$ cat src/rtl/riscv_test_monitor.sv
// Passive end-of-test monitor on the core data bus: tohost pass/fail decode, verify word, watchdog, counters.
// Optional store signature enabled by defining RISCV_MON_SIG_EN (sig_o tied to zero otherwise).
module riscv_test_monitor #(
  parameter logic [31:0] TOHOST_ADDR    = 32'h0000_0100,
  parameter logic [31:0] VERIFY_ADDR    = 32'h0000_0000,
  parameter int          TIMEOUT_CYCLES = 1000
) (
  input  logic        clk,
  input  logic        rst,
  input  logic        data_ce_i,
  input  logic        data_we_i,
  input  logic [31:0] data_addr_i,
  input  logic [31:0] data_i,
  output logic        done_o,
  output logic        pass_o,
  output logic        timeout_o,
  output logic [31:0] code_o,
  output logic [31:0] verify_o,
  output logic [31:0] store_cnt_o,
  output logic [31:0] cycle_cnt_o,
  output logic [31:0] sig_o
);

  typedef enum logic [2:0] {
    IDLE    = 3'd0,
    RUN     = 3'd1,
    PASS    = 3'd2,
    FAIL    = 3'd3,
    TIMEOUT = 3'd4
  } state_t;

  localparam logic [31:0] TIMEOUT_LAST = 32'(TIMEOUT_CYCLES - 1);

  state_t state;
  state_t next_state;

  logic st;
  logic run;
  logic hit_tohost;
  logic hit_verify;
  logic next_terminal;

  assign st         = data_ce_i & data_we_i;
  assign run        = (state == RUN);
  assign hit_tohost = st && (data_addr_i == TOHOST_ADDR);
  assign hit_verify = st && (data_addr_i == VERIFY_ADDR);

  // A tohost store on the watchdog's last cycle takes priority over the timeout.
  always_comb begin
    next_state = state;
    case (state)
      IDLE: next_state = RUN;
      RUN: begin
        if (hit_tohost) begin
          next_state = (data_i == 32'd1) ? PASS : FAIL;
        end else if (cycle_cnt_o == TIMEOUT_LAST) begin
          next_state = TIMEOUT;
        end
      end
      PASS:    next_state = PASS;
      FAIL:    next_state = FAIL;
      TIMEOUT: next_state = TIMEOUT;
      default: next_state = IDLE;
    endcase
  end

  assign next_terminal = (next_state == PASS) || (next_state == FAIL) ||
                         (next_state == TIMEOUT);

  always_ff @(posedge clk or posedge rst) begin
    if (rst) begin
      state     <= IDLE;
      done_o    <= 1'b0;
      pass_o    <= 1'b0;
      timeout_o <= 1'b0;
    end else begin
      state     <= next_state;
      done_o    <= next_terminal;
      pass_o    <= (next_state == PASS);
      timeout_o <= (next_state == TIMEOUT);
    end
  end

  always_ff @(posedge clk or posedge rst) begin
    if (rst) begin
      code_o      <= '0;
      verify_o    <= '0;
      store_cnt_o <= '0;
      cycle_cnt_o <= '0;
    end else if (run) begin
      cycle_cnt_o <= cycle_cnt_o + 32'd1;
      if (st) begin
        store_cnt_o <= store_cnt_o + 32'd1;
      end
      if (hit_verify) begin
        verify_o <= data_i;
      end
      if (hit_tohost) begin
        code_o <= data_i;
      end
    end
  end

`ifdef RISCV_MON_SIG_EN
  always_ff @(posedge clk or posedge rst) begin
    if (rst) begin
      sig_o <= '0;
    end else if (run && st) begin
      sig_o <= {sig_o[30:0], sig_o[31]} ^ data_addr_i ^ data_i;
    end
  end
`else
  assign sig_o = 32'h0;
`endif

endmodule

$ cat config.mk
export PLATFORM = asap7
export DESIGN_NAME = riscv_test_monitor
export DESIGN_NICKNAME = d
export VERILOG_FILES = /design/src/rtl/riscv_test_monitor.sv
export SDC_FILE = /design/constraint.sdc
export NUM_CORES = 1
export LEC_CHECK = 0
export ABC_CLOCK_PERIOD_IN_PS = 1120
export BUFFER_PORTS_ARGS = -buffer_cell BUFx2_ASAP7_75t_R
export CAP_MARGIN = 20
export CELL_PAD_IN_SITES_DETAIL_PLACEMENT = 2
export CELL_PAD_IN_SITES_GLOBAL_PLACEMENT = 2
export CORE_ASPECT_RATIO = 0.5
export CORE_UTILIZATION = 37
export CORNER = TC
export DETAILED_ROUTE_END_ITERATION = 10
export GPL_TIMING_DRIVEN = 1
export HOLD_SLACK_MARGIN = 2.0
export PLACE_DENSITY_LB_ADDON = 0.2
export SETUP_SLACK_MARGIN = 15.0
export SYNTH_ARGS = -nofsm -noshare
export SYNTH_HDL_FRONTEND = slang
export SYNTH_SLANG_ARGS = --single-unit
export TNS_END_PERCENT = 50
$ cat constraint.sdc
# times in ps, capacitances in fF
create_clock -name clk -period 1120 [get_ports clk]
set_input_delay 168 -clock clk [delete_from_list [all_inputs] [get_ports clk]]
set_output_delay 168 -clock clk [all_outputs]
set_load 10 [all_outputs]
==> impl.org, run 1 <==
** Yosys
- The largest total area in the synthesized netlist belongs to DFFASRHQNx1.
- Sorting the synthesized cells by area gives the leading types as DFFASRHQNx1 53%, OA21x2 7.5%, XNOR2x2 7.2%, NAND2x1 6.3%, INVx1 6.2%.
- Sequential area share after synthesis :: 0.5262
- Distinct cell type count of the synthesized netlist :: 29
- Predominant post-synthesis flop cell :: DFFASRHQNx1
- Combinational family with the most area after synthesis :: simple AND/OR/NAND/NOR gates
- The average instance in the mapped netlist occupies 0.1474 um^2.
- For this run, the number of Yosys warnings is 1.
- Synthesis produced 650 cells.
- Top cell type's share of synthesized area :: 0.5262
- Summing every instance area after synthesis gives ~96 um^2.
- Of the total synthesized cell area, the portion taken by XOR and XNOR cells is 0.08475.
- The fraction of the mapped netlist area in compound gates came to 0.09221.
- Post-synthesis share of cell area spent on full adders, half adders and majority gates :: 0
- Counting flops with an async set or reset pin after synthesis yields a share of 1.000.
- Most numerous cell in the Yosys netlist :: INVx1
- Commonest cells post-synth :: 136 x INVx1, 133 x DFFASRHQNx1, 70 x OA21x2, 69 x NAND2x1, 43 x XNOR2x2
- Simple-gate area share of the yosys netlist :: 0.1914
- Counting flops and latches in the post-synthesis netlist gives approximately 130.

** Critical path
- STA classifies the critical path startpoint as an input port.
- Endpoint type of the worst setup path :: register
- Crit path required time :: 1173 ps
- In this run the worst setup path terminates at verify_o[3].
- Endpoint of the most critical register-to-register path :: verify_o[3]
- Critical path origin :: data_addr_i[13]
- R2R Setup Slk :: between 700 and 800 ps
- Master of the slowest instance on the critical path :: BUFx3
- The worst setup path is of the in -> reg kind.
- Data arrival time of the critical path :: 490 ps
- The worst register-to-register path has a depth of 6.
- The largest single stage delay on the critical path is 68 ps.
- CP max FO :: 64
- The startpoint identified for the worst register-to-register timing path is state[1].
- Cell-by-cell listing of the critical path :: BUFx2 -> OR4x1 -> OR5x1 -> OR5x1 -> BUFx3 -> NAND2x1 -> OA21x2
- By instance count, the cell type seen most on the critical path is OR5x1.

** Placed design
- Dpl ws :: 619.6 ps
- Detailed placement HPWL :: 1.752 mm
- RePlAce Congestion :: between 0.5 and 0.6
- Placement Cell Area :: 116.0 um^2
- Including well taps, the total number of placed cells is 1045.
- Count of input and output buffers :: 198

** Cells and area
- Final Non-Filler Cells :: 1077
- At the end of the flow the core is filled with cells to 0.4897.
- In the final layout, the multi-input gates occupy 35.30 um^2.
- Count of inserted antenna diode cells :: 0
- Final instance area :: 123.0 um^2
- Registers take between 50 and 60 um^2.
- In the final layout, the share of cells above drive strength 1 is 0.3749.
- Final layout net count :: 1050
- Compared with the post-synthesis result, the final layout area differs by 28.32%.
- Number of fill cells in the layout :: 1687

** Routing
- For this block, the initial DRC count from the detailed router was around 140.
- Overall via count from detail_route :: 6831
- Number of remaining DRC errors :: 0
- Per-cell via count in the routed design :: around 6.3
- Routed length on M4 :: 131 um
- Routed length on M2 :: between 800 and 900 um
- Number of nets still failing antenna checks after routing :: 0
- Length of routed M3 wiring :: approximately 1.2 mm
- The routed design has around 2.3 mm of wire.
- The first TritonRoute pass finished after 3 iterations.
- Wire length per cell :: approximately 2.1 um

** Clock network
- Clock latency on the worst-skew pair, taken at its later pin, is between 70 and 80 ps.
- Gates resized, CTS repair :: 0
- Count of hold-fix buffers inserted at cts :: 0
- The number of clock buffers added by TritonCTS is 17.
- Counting along the longest clock path gives a buffer depth of 2.
- Clock input transition at the sequential cells of the worst setup and hold paths :: 12 ps
- Buffer type at the clock tree root :: BUFx8
- Clock Sinks :: 133
- TritonCTS built the clock tree.
- CTS built an H-tree with a depth of 4.
- After clock tree synthesis, the setup repair step added 0 buffers.

** STA
- Across all hold checks on the routed design, the worst slack comes to 64.49 ps.
- The routed design could run at a clock period as short as between 400 and 500 ps.
- The final count of pins violating max slew came to 0.
- Worst Skew :: 6.364 ps
- The final-report hold violation count was 0.
- Setup total negative slack on the finished layout was measured at 0 ps.
- Remaining max-slew budget at the tightest pin :: 0.2908
- Highest Clock Rate :: 2.285 GHz
- Setup repair after global routing missed its margin :: no
- Setup violations remaining at the end of the flow were counted as 0.
- Transition at the pin with the smallest max-transition slack :: 226.9 ps
- In the finished design, the share of the clock period the worst path needs comes to 0.3907.
- Post-route worst setup slack :: 682.4 ps

** Die
- Placeable core region :: approximately 250 um^2
- From bottom edge to top edge, the die measures about 13 um.
- IO Pins :: roughly 230
- Initial core utilization :: 0.3816
- Horiz. Die Dim :: 24.76 um
- Area of the die :: 331.2 um^2
- Cell Rows :: 41

** Outcome
- Outcome :: finished clean

** Global route
- Wire length of the first global-routing pass :: 3.634 mm
- Across every metal layer, demand over resource in global routing totals 0.08660.
- Number of global-route vias before repair :: 6956
- Global routing finished with a remaining overflow of 0.
- Maximum number of pins on one net before global-route repair :: 69

** Power and ir drop
- Sequential share of power :: 0.336
- Clock network fraction of total power :: 0.567
- Cell internal power was estimated by the tool at ~0.23 mW.
- Dividing total power by cell area gives a power density of 2659 nW/um^2.
- Overall power consumption after layout is estimated at 0.3270 mW.
- Of the total power, the share spent switching nets is 0.2873.
- Summed over all nets, the switching power comes to 0.09396 mW.
- Of the total power, combinational logic draws 0.097.
- The worst-case IR drop observed on VDD is 0.001048 V.
- Summed over all cells, the static leakage comes to ~110 nW.

** Job
- Max capacitance violation total :: 0

** Worst hold path
- Type of the worst min-delay path :: reg -> reg
[cell type report]
| class | count | area share |
|---|---|---|
| Multi-Input combinational cell | 328 | 0.2871 |
| Tap cell | 82 | 0.01945 |
| Inverter | 136 | 0.04874 |
| Timing Repair Buffer | 201 | 0.1195 |
| Clock buffer | 21 | 0.04933 |
| Sequential cell | 133 | 0.4101 |
| Tie cell | 165 | 0.05870 |
| Clock inverter | 11 | 0.007115 |
[worst min-delay path by stage]
| stage | startpoint | end | slack, ps | cells past startpoint |
|---|---|---|---|---|
| 4_1_cts | store_cnt_o[28] | store_cnt_o[28] | 66 | 1 |
| 3_3_place_gp | store_cnt_o[28] | store_cnt_o[28] | 63 | 1 |
| 2_1_floorplan | store_cnt_o[28] | store_cnt_o[28] | 59 | 1 |
| 3_5_place_dp | store_cnt_o[28] | store_cnt_o[28] | 66 | 1 |
| 6_report | store_cnt_o[28] | store_cnt_o[28] | 64 | 1 |
| 5_1_grt | store_cnt_o[28] | store_cnt_o[28] | 67 | 1 |
[cell usage in the layout, fill, tap and decap left out, drive strengths merged]
cell type / n
AND4: 8
OR5: 19
OR3: 27
NOR2: 12
AOI21: 1
AOI211: 1
AND2: 10
INV: 147
OA211: 1
BUF: 222
OAI21: 9
NAND2: 69
NOR3: 2
OR4: 31
TIEHI: 133
DFFASRHQN: 133
NAND3: 1
XNOR2: 50
AND3: 3
TIELO: 32
OA22: 1
AO21: 1
OR2: 12
OA21: 70
[flip-flops by register name (all words and copies together) (netlist names)]
name,cells
state,3
pass_o,1
cycle_cnt_o,32
done_o,1
code_o,32
verify_o,32
store_cnt_o,32
[layer usage]
metal,vias to the layer above,GRT usage,share of wire
M6,0,0,0
M1,2514,-,-
M7,-,0,0
M2,3757,0.1737,0.36
M4,193,0.02670,0.057
M5,0,0.04446,0.075
M3,367,0.1813,0.51
[power groups by stage]
stage | Combinational, mW | Clock [mW] | Sequential, mW
after floorplan | 0.0251 | 0 | 0.112
after global placement | 0.0316 | 0 | 0.112
after detailed placement | 0.0317 | 0 | 0.112
after CTS | 0.0317 | 0.188 | 0.110
after global routing | 0.0333 | 0.193 | 0.110
final | 0.0318 | 0.185 | 0.110
[kinds of logic after synthesis]
| logic type | count (synthesis) |
|---|---|
| xor gates and xnor gates | 50 |
| buffers and inverters | 187 |
| and+or+nand+nor | 194 |
| DFF | 133 |
| other | 2 |
| AOI/OAI and AO/OA | 84 |
[worst max-delay path: cells and delay by family]
family	cells	cell delay, ps
compound gates	1	28
buf+inv	2	83
simple gates	4	179
No activity file was read; power rests on OpenSTA's default activity.
==> run 2: changes to the inputs <==
- ABC_AREA: unset -> 1
- ABC_CLOCK_PERIOD_IN_PS: 1120 -> 410
- CORE_UTILIZATION: 37 -> 34
- clock period: 1120 -> 410 ps (I/O delays scaled with it)
==> run 2 against run 1 <==
  * Register-to-register slack lost 660 ps
  * First-iteration DRC count shrank 8.8%
  * Sequential power grew 140%
  * Non-clock buffer count grew 5
  * Combinational power grew to 4.2 times the previous value
  * Global-route usage shrank 0.18 points
  * Power grew to 2.8 times the previous value
  * Die area grew 20%
  * Highest routed layer unchanged
==> impl.org, run 2 <==
** Yosys
- Mapped Area :: 108.4 um^2 (+13%)
- The area share of the leading cell type in the synthesized netlist came to 0.4650 (-0.06114).
- The total of flip-flops plus latches after synthesis is 133 (unchanged).
- Yosys attributes the largest share of cell area to DFFASRHQNx1 47%, NOR2x1 8.5%, NAND2x1 6.9%, INVx1 6.3%, XOR2x2 6.2%.
- The number of distinct library cells after synthesis came to 31 (+6.9%).
- Most numerous cell in the Yosys netlist :: INVx1
- The async set-reset flop share out of synthesis was 1.000 (unchanged).
- Commonest cells post-synth :: 156 x INVx1, 133 x DFFASRHQNx1, 105 x NOR2x1, 85 x NAND2x1, 48 x AND3x1
- The most used flip-flop cell after synthesis is DFFASRHQNx1.
- Sequential area share after synthesis :: 0.4650 (-0.06114)
- The synthesized netlist cell count came to 796 (+22%).
- The warning count from the yosys run came to 1 (unchanged).
- Synth area leader :: DFFASRHQNx1
- Mean Syn Cell Area :: 0.1362 um^2 (-7.6%)

** STA
- The setup total negative slack came to 0 ps (unchanged).
- Final Critical Period :: 364.5 ps
- Setup repair after global routing left no endpoint under its margin.
- The final-report hold violation count came to 0 (unchanged).
- Remaining max-slew budget at the tightest pin :: 0.5462 (+0.2554)
- Dividing the final minimum period by the clock period gives 0.8891.
- Highest Clock Rate :: 2.743 GHz
- The transition time of the tightest slew-check pin was 145.2 ps (-81.72 ps).
- The worst-case clock skew came to 8.743 ps (+2.379 ps).
- Setup violators final :: 0 (unchanged)
- Number of max-slew violations in the final report :: 0 (unchanged)
- The final worst hold slack came to 9.686 ps (-54.81 ps).

** Routing
- The wire length reported by the detailed router was 2.724 mm (+18%).
- The first-iteration detailed-routing DRC count was 124 (-8.8%).
- Routed signal wires occupy layers up through M5.
- The number of iterations in the first detailed-routing pass was 3 (unchanged).
- The mean routed wirelength per cell was 2.155 um (+0.96%).
- Per-cell via count in the routed design :: 6.076 (-4.2%)
- Routed length on M2 :: 1.003 mm (+21%)
- The DRC violation count after routing is 0 (unchanged).
- Length of routed M3 wiring :: 1.398 mm (+20%)
- The via total after detailed routing is 7680 (+12%).
- Routed length on M4 :: 120 um (-8.4%)
- The number of nets still failing antenna checks after routing was 0 (unchanged).

** Critical path
- In this run the critical register-to-register path is launched from state[1].
- The cell depth of the worst flop-to-flop path was 8 (+2).
- The critical path buffer and inverter count came to 2 (unchanged).
- Master of the slowest instance on the critical path :: DFFASRHQNx1
- Endpoint of the most critical register-to-register path :: verify_o[16]
- The critical path's largest stage delay came to 75 ps (+7 ps).
- Data arrival time of the critical path :: 422 ps (-68 ps)
- Traced cell by cell, the critical path runs through INVx2 -> NOR2x2 -> NAND2x2 -> NOR2x2 -> AND3x4 -> NAND2x2 -> BUFx6f -> AO21x1.
- The required time at the worst-slack endpoint is 468 ps (-705 ps).
- CP max FO :: 25 (-61%)
- Endpoint type of the worst setup path :: register
- Grouping stages by cell kind, the critical path spends the most delay in simple AND/OR/NAND/NOR gates.
- Startpoint-to-endpoint class of the critical path :: reg -> reg
- Setup crit start kind :: register
- The slack of the worst reg-to-reg path came to 45 ps (-663 ps).

** Placed design
- The half-perimeter wire length of the detailed placement result was 2.165 mm (+24%).
- The final weighted congestion in routability-driven placement came to 0.5436 (+0.85%).
- The cell area after placement is 130.0 um^2 (+12%).
- Count of input and output buffers :: 198 (unchanged)

** Clock network
- Clock tree synthesis selected as its root buffer the cell BUFx8.
- Clock network latency to the later pin of the worst-skew pair :: 82 ps (+3 ps)
- The number of sinks on the clock net is 133 (unchanged).
- The maximum root-to-sink buffer count came to 2 (unchanged).
- The post-CTS setup buffer count came to 0 (unchanged).
- Clock input transition at the sequential cells of the worst setup and hold paths :: 13 ps (+2 ps)
- Number of buffers added by the clock tree synthesis step :: 17 (unchanged)
- TritonCTS built the clock tree.
- The maximum level of the CTS H-tree came to 4 (unchanged).

** Cells and area
- Final standard cell utilization of the core :: 0.4378 (-0.05196)
- The total number of nets in the final design came to 1203 (+15%).
- Leaving out fill and tap cells, the most frequent cell in the layout is BUFx2.
- Share of final-layout standard cells stronger than drive strength 1 :: 0.3162 (-0.05867)
- Final instance area :: 137.1 um^2 (+12%)
- The number of fillers in the final layout is 2097 (+24%).
- The area growth from synthesis to layout is 26.47%.
- The count of inserted antenna diode cells is 0 (unchanged).
- Leading cell types in the layout, fill and taps excluded :: 199 x BUFx2, 155 x INVx1, 133 x DFFASRHQNx1, 133 x TIEHIx1, 105 x NOR2x1
- Multi-input gate area :: 46.44 um^2 (+32%)
- Register cell area after layout :: 50.42 um^2 (unchanged)

** Power and ir drop
- Clock network fraction of total power :: 0.563 (-0.004)
- Combinational group share of total power :: 0.145 (+0.048)
- Peak supply drop :: 0.003477 V (+230%)
- The power per unit of standard cell area was 6709 nW/um^2 (+150%).
- The leakage power came to 113.8 nW (+8.2%).
- The fraction of power spent switching nets is 0.3168 (+0.02941).
- The design internal power is 0.6284 mW (+170%).
- Sequential share of power :: 0.292 (-0.044)
- The power spent charging and discharging nets came to 0.2914 mW (+210%).

** Worst hold path
- For hold timing, the worst endpoint is code_o[26].
- Worst Hold Depth :: 2 (+1)
- The min-delay analysis places its worst path in the category in -> reg.
- Beginning of the worst hold path :: data_i[26]

** Die
- The die width is 27.25 um (+10%).
- Die Y :: 14.63 um (+9.3%)
- Cell Rows :: 46 (+12%)
- IO Pins :: 231 (unchanged)
- Initial core utilization :: 0.3462 (-0.03550)
- Placeable core region :: 313.2 um^2 (+25%)
- Area of the die :: 398.6 um^2 (+20%)

** Outcome
- The run finished with clean final reports.

** Global route
- The global-route wire length before repair is 4.178 mm (+15%).
- The remaining global-route overflow is 0 (unchanged).
- The largest net degree at the start of global routing was 54 (-22%).
- The number of global-route vias before repair was 7984 (+15%).
- The global-route usage over all layers came to 0.08481 (-0.001791).

** Job
- The number of violations of the max-capacitance limit is 0 (unchanged).
[run 2: cell count changes after synthesis, sizes merged, moves of 16 or more]
| cell | change |
|---|---|
| AND2 | +19 |
| XNOR2 | -50 |
| OR3 | -21 |
| NAND3 | +16 |
| AO21 | +47 |
| INV | +26 |
| OA21 | -41 |
| OR4 | -30 |
| NOR2 | +97 |
| AND3 | +47 |
| XOR2 | +43 |
| NAND2 | +23 |
| OR5 | -19 |
[run 2: what timing repair did]
item,CTS,global route
hold buffers,0,1
setup endpoints to repair,0,0
gates resized for setup,0,0
hold endpoints to repair,0,5
[run 2: kinds of logic after synthesis]
family	synth area share
AO/OA/AOI/OAI	0.08176
buffers and inverters	0.1058
XOR/XNOR	0.06374
AND/OR/NAND/NOR	0.2828
flip-flops	0.4650
other	0.0008069
[run 2: routing by layer]
metal  up-vias  track usage
M7           -            0
M6           0            0
M5           0      0.03934
M4         216      0.02453
M3         341       0.1829
M2        4243       0.1667
M1        2880            -
[run 2: power by group through the flow]
stage | combinational [mW] | sequential [mW] | clock (mW)
after floorplan | 0.106 | 0.273 | 0
after global placement | 0.132 | 0.273 | 0
after detailed placement | 0.133 | 0.274 | 0
after CTS | 0.133 | 0.269 | 0.525
after global routing | 0.139 | 0.269 | 0.541
final | 0.133 | 0.269 | 0.518
[run 2: cell type report]
class,instances,share of cell area
multi-input cells,450,0.3387
clock inverters,10,0.005955
tie cells,165,0.05264
repair buffers,206,0.1120
inverters,162,0.05264
well taps,116,0.02467
clock buffers,22,0.04573
flip-flops and latches,133,0.3677
[run 2: how the worst max path moves through the flow]
stage,startpoint,endpoint,slack [ps],cells past startpoint
CTS,state[1],verify_o[12],47,8
floorplan,cycle_cnt_o[2],cycle_cnt_o[22],114,5
global placement,state[1],verify_o[30],69,9
finish,state[1],verify_o[16],45,8
detailed placement,state[1],verify_o[18],53,8
global route,state[1],verify_o[12],29,8
[run 2: per-stage QoR]
stage          power, mW  std cells  setup slack [ps]
2_1_floorplan     0.3798        959             114.4
3_5_place_dp      0.4073       1231             53.16
6_report          0.9199       1264             45.46
4_1_cts           0.9274       1263             47.14
5_1_grt           0.9496       1264             28.94
3_3_place_gp      0.4055       1231             68.61
==> run 3: changes to the inputs <==
- ABC_CLOCK_PERIOD_IN_PS: 410 -> 375
- PLACE_DENSITY_LB_ADDON: 0.2 -> 0.15
- clock period: 410 -> 375 ps (I/O delays scaled with it)
==> run 3 against run 2 <==
  * Worst hold slack got worse by 4.9 ps
  * Power increased by 8.0%
  * Combinational power grew 9.8%
  * Global-route usage decreased by 0.19 points
  * Largest cell class unchanged
==> impl.org, run 3 (synthesized netlist as in run 2, its figures left out) <==
** Critical path
- Startpoint-to-endpoint class of the critical path :: reg -> reg
- Data arrival time of the critical path :: 384 ps (-38 ps)
- Setup crit start kind :: register
- Worst path top cell family by delay :: simple AND/OR/NAND/NOR gates
- The largest individual stage delay along the critical path comes from the cell DFFASRHQNx1.
- Buffers & Inverters on Critical Path :: 1 (-1)
- CP max FO :: 8 (-68%)
- Crit path required time :: 433 ps (-35 ps)
- The critical path's largest stage delay came to 80 ps (+6 ps).
- Counting stages on the worst path, the most repeated cell is NAND2x1.
- Walking the worst path, the cells encountered are INVx1 -> AND3x1 -> NAND2x1 -> NOR2x1 -> NAND2x1 -> NOR2x1 -> NAND2x1 -> XOR2x2.
- Endpoint type of the worst setup path :: register
- The slack of the worst reg-to-reg path is 49 ps (+4 ps).

** STA
- Sum Neg Setup Slack :: 0 ps (unchanged)
- The setup-violating endpoint count in the final report is 0 (unchanged).
- Setup repair after global routing left no endpoint under its margin.
- The maximum clock frequency is 3.070 GHz (+12%).
- Remaining max-slew budget at the tightest pin :: 0.5583 (+0.01207)
- Final Critical Period :: 325.7 ps (-38.83 ps)
- The transition time of the tightest slew-check pin came to 141.4 ps (-3.862 ps).
- The period utilization came to 0.8686 (-0.02057).
- Worst Skew :: 8.846 ps (+0.1031 ps)
- The final worst slack came to 49.29 ps (+3.833 ps).
- Hold Violations, Final :: 0 (unchanged)
- Number of max-slew violations in the final report :: 0 (unchanged)

** Clock network
- In this run the clock root is driven by a BUFx8.
- Number of buffers added by the clock tree synthesis step :: 17 (unchanged)
- Clock Sinks :: 133 (unchanged)
- The maximum root-to-sink buffer count was 2 (unchanged).
- Clock network latency to the later pin of the worst-skew pair :: 81 ps (about the same)
- Clock input transition at the sequential cells of the worst setup and hold paths :: 13 ps (about the same)
- CTS H-tree depth :: 4 (unchanged)
- Clock tree from TritonCTS :: built

** Power and ir drop
- Power per cell area :: 7240 nW/um^2 (+7.9%)
- The leakage power is 113.7 nW (-0.13%).
- Peak supply drop :: 0.003146 V (-9.5%)

** Job
- The number of violations of the max-capacitance limit came to 0 (unchanged).

** Global route
- The largest net degree at the start of global routing is 65 (+20%).
- Remaining Overflow, GRT :: 0 (unchanged)
- The global-route usage over all layers is 0.08292 (-0.001888).
- The number of global-route vias before repair is 7869 (-1.4%).
- The global-route wire length before repair was 4.085 mm (-2.2%).

** Die
- IO Pins :: 231 (unchanged)
- The core outline area was 313.2 um^2 (unchanged).
- The die width came to 27.25 um (unchanged).
- The die area came to 398.6 um^2 (unchanged).
- The effective utilization at floorplan came to 0.3462 (unchanged).
- The vertical die dimension was 14.63 um (unchanged).
- The total number of placement rows is 46 (unchanged).

** Outcome
- Outcome :: finished clean

** Worst hold path
- Type of the worst min-delay path :: in -> reg

** Routing
- Routed length on M2 :: 974 um (-2.9%)
- Starting DRC count in detailed routing :: 140 (+13%)
- The number of nets still failing antenna checks after routing was 0 (unchanged).
- The DRC violation count after routing is 0 (unchanged).
- The routed length on M4 is 149 um (+24%).
- Wire length per cell :: 2.097 um (-2.7%)
- Routed wire length :: 2.657 mm (-2.5%)
- The via total after detailed routing came to 7640 (-0.52%).
- Per-cell via count in the routed design :: 6.030 (-0.76%)
- The wire length on M3 was 1.340 mm (-4.1%).
- The number of iterations in the first detailed-routing pass was 4 (+1).

** Placed design
- The number of placed instances, taps included was 1229 (-0.16%).
- Dpl ws :: 17.58 ps (-35.58 ps)
- Detailed placement HPWL :: 2.054 mm (-5.1%)
- RePlAce Congestion :: 0.5504 (+1.3%)
- Count of input and output buffers :: 198 (unchanged)

** Cells and area
- The number of fillers in the final layout is 2055 (-2.0%).
- The library cells used most frequently in the layout, excluding fill and tap cells, are 203 x BUFx2, 155 x INVx1, 133 x DFFASRHQNx1, 133 x TIEHIx1, 105 x NOR2x1.
- Leading cell type in the layout, fill and taps excluded :: BUFx2
- The total number of nets in the final design is 1206 (+0.25%).
- The ratio of cells with drive above 1 in the final layout is 0.3180 (+0.001782).
- Final Non-Filler Cells :: 1267 (+0.24%)
- Area growth syn-to-layout :: 26.52% (about the same)
- The count of inserted antenna diode cells came to 0 (unchanged).
-- run 3: cell types whose count changed in the layout (fill, tap and decap cells not counted), sizes merged --
cell | previous run | this run
BUF | 228 | 229
INV | 172 | 173
AND3 | 50 | 51
-- run 3: worst paths after layout --
path	from	to	cells past startpoint
worst min-delay path	data_i[5]	code_o[5]	2
min in group asynchronous	rst	cycle_cnt_o[5]	3
worst max-delay path	state[0]	cycle_cnt_o[6]	8
worst min register to register	store_cnt_o[17]	store_cnt_o[17]	1
worst max register to register	state[0]	cycle_cnt_o[6]	8
max in group asynchronous	rst	verify_o[8]	4
-- run 3: layout make-up --
cell class | count | area (um^2) | share of cell area
flip-flops and latches | 133 | 50.42 | 0.3676
tie cells | 165 | 7.217 | 0.05261
clock inverters | 11 | 0.8894 | 0.006484
multi-input cells | 451 | 46.54 | 0.3393
clock buffers | 21 | 5.963 | 0.04347
well taps | 116 | 3.383 | 0.02466
repair buffers | 208 | 15.54 | 0.1133
inverters | 162 | 7.217 | 0.05261
-- run 3: stage by stage --
stage               cell area [um^2]    util  power [mW]  hold WS (ps)
floorplan                      115.6       -      0.4153         55.98
global placement               129.8  0.4143      0.4435         58.42
detailed placement             129.8  0.4143      0.4449         59.16
CTS                            136.9  0.4370       1.002         2.197
global route                   137.2  0.4379       1.025         2.013
finish                         137.2  0.4379      0.9931         4.759
-- run 3: metal layers --
metal,share of wire,GRT usage
M7,0,0
M6,0,0
M5,0.072,0.03674
M4,0.056,0.02744
M3,0.50,0.1754
M2,0.37,0.1653
-- run 3: report_power, final --
part	total, mW	internal [mW]	switching, mW
combinational	0.146	0.0394	0.107
clock	0.552	0.346	0.206
sequential	0.294	0.286	0.00852
total	0.993	0.671	0.322
-- run 3: what timing repair did --
action	CTS	global route
gates resized for setup	0	0
setup buffers	0	1
pin swaps	1	1
endpoints found under the hold margin	38	2
endpoints found under the setup margin	9	30
cloned	1	0
hold buffers	2	2
-- run 3: worst reg2reg max path: stages (launching register included) --
cell,delay [ps]
DFFASRHQNx1,80
INVx1,18
AND3x1,66
NAND2x1,33
NOR2x1,23
NAND2x1,18
NOR2x1,19
NAND2x1,14
XOR2x2,34
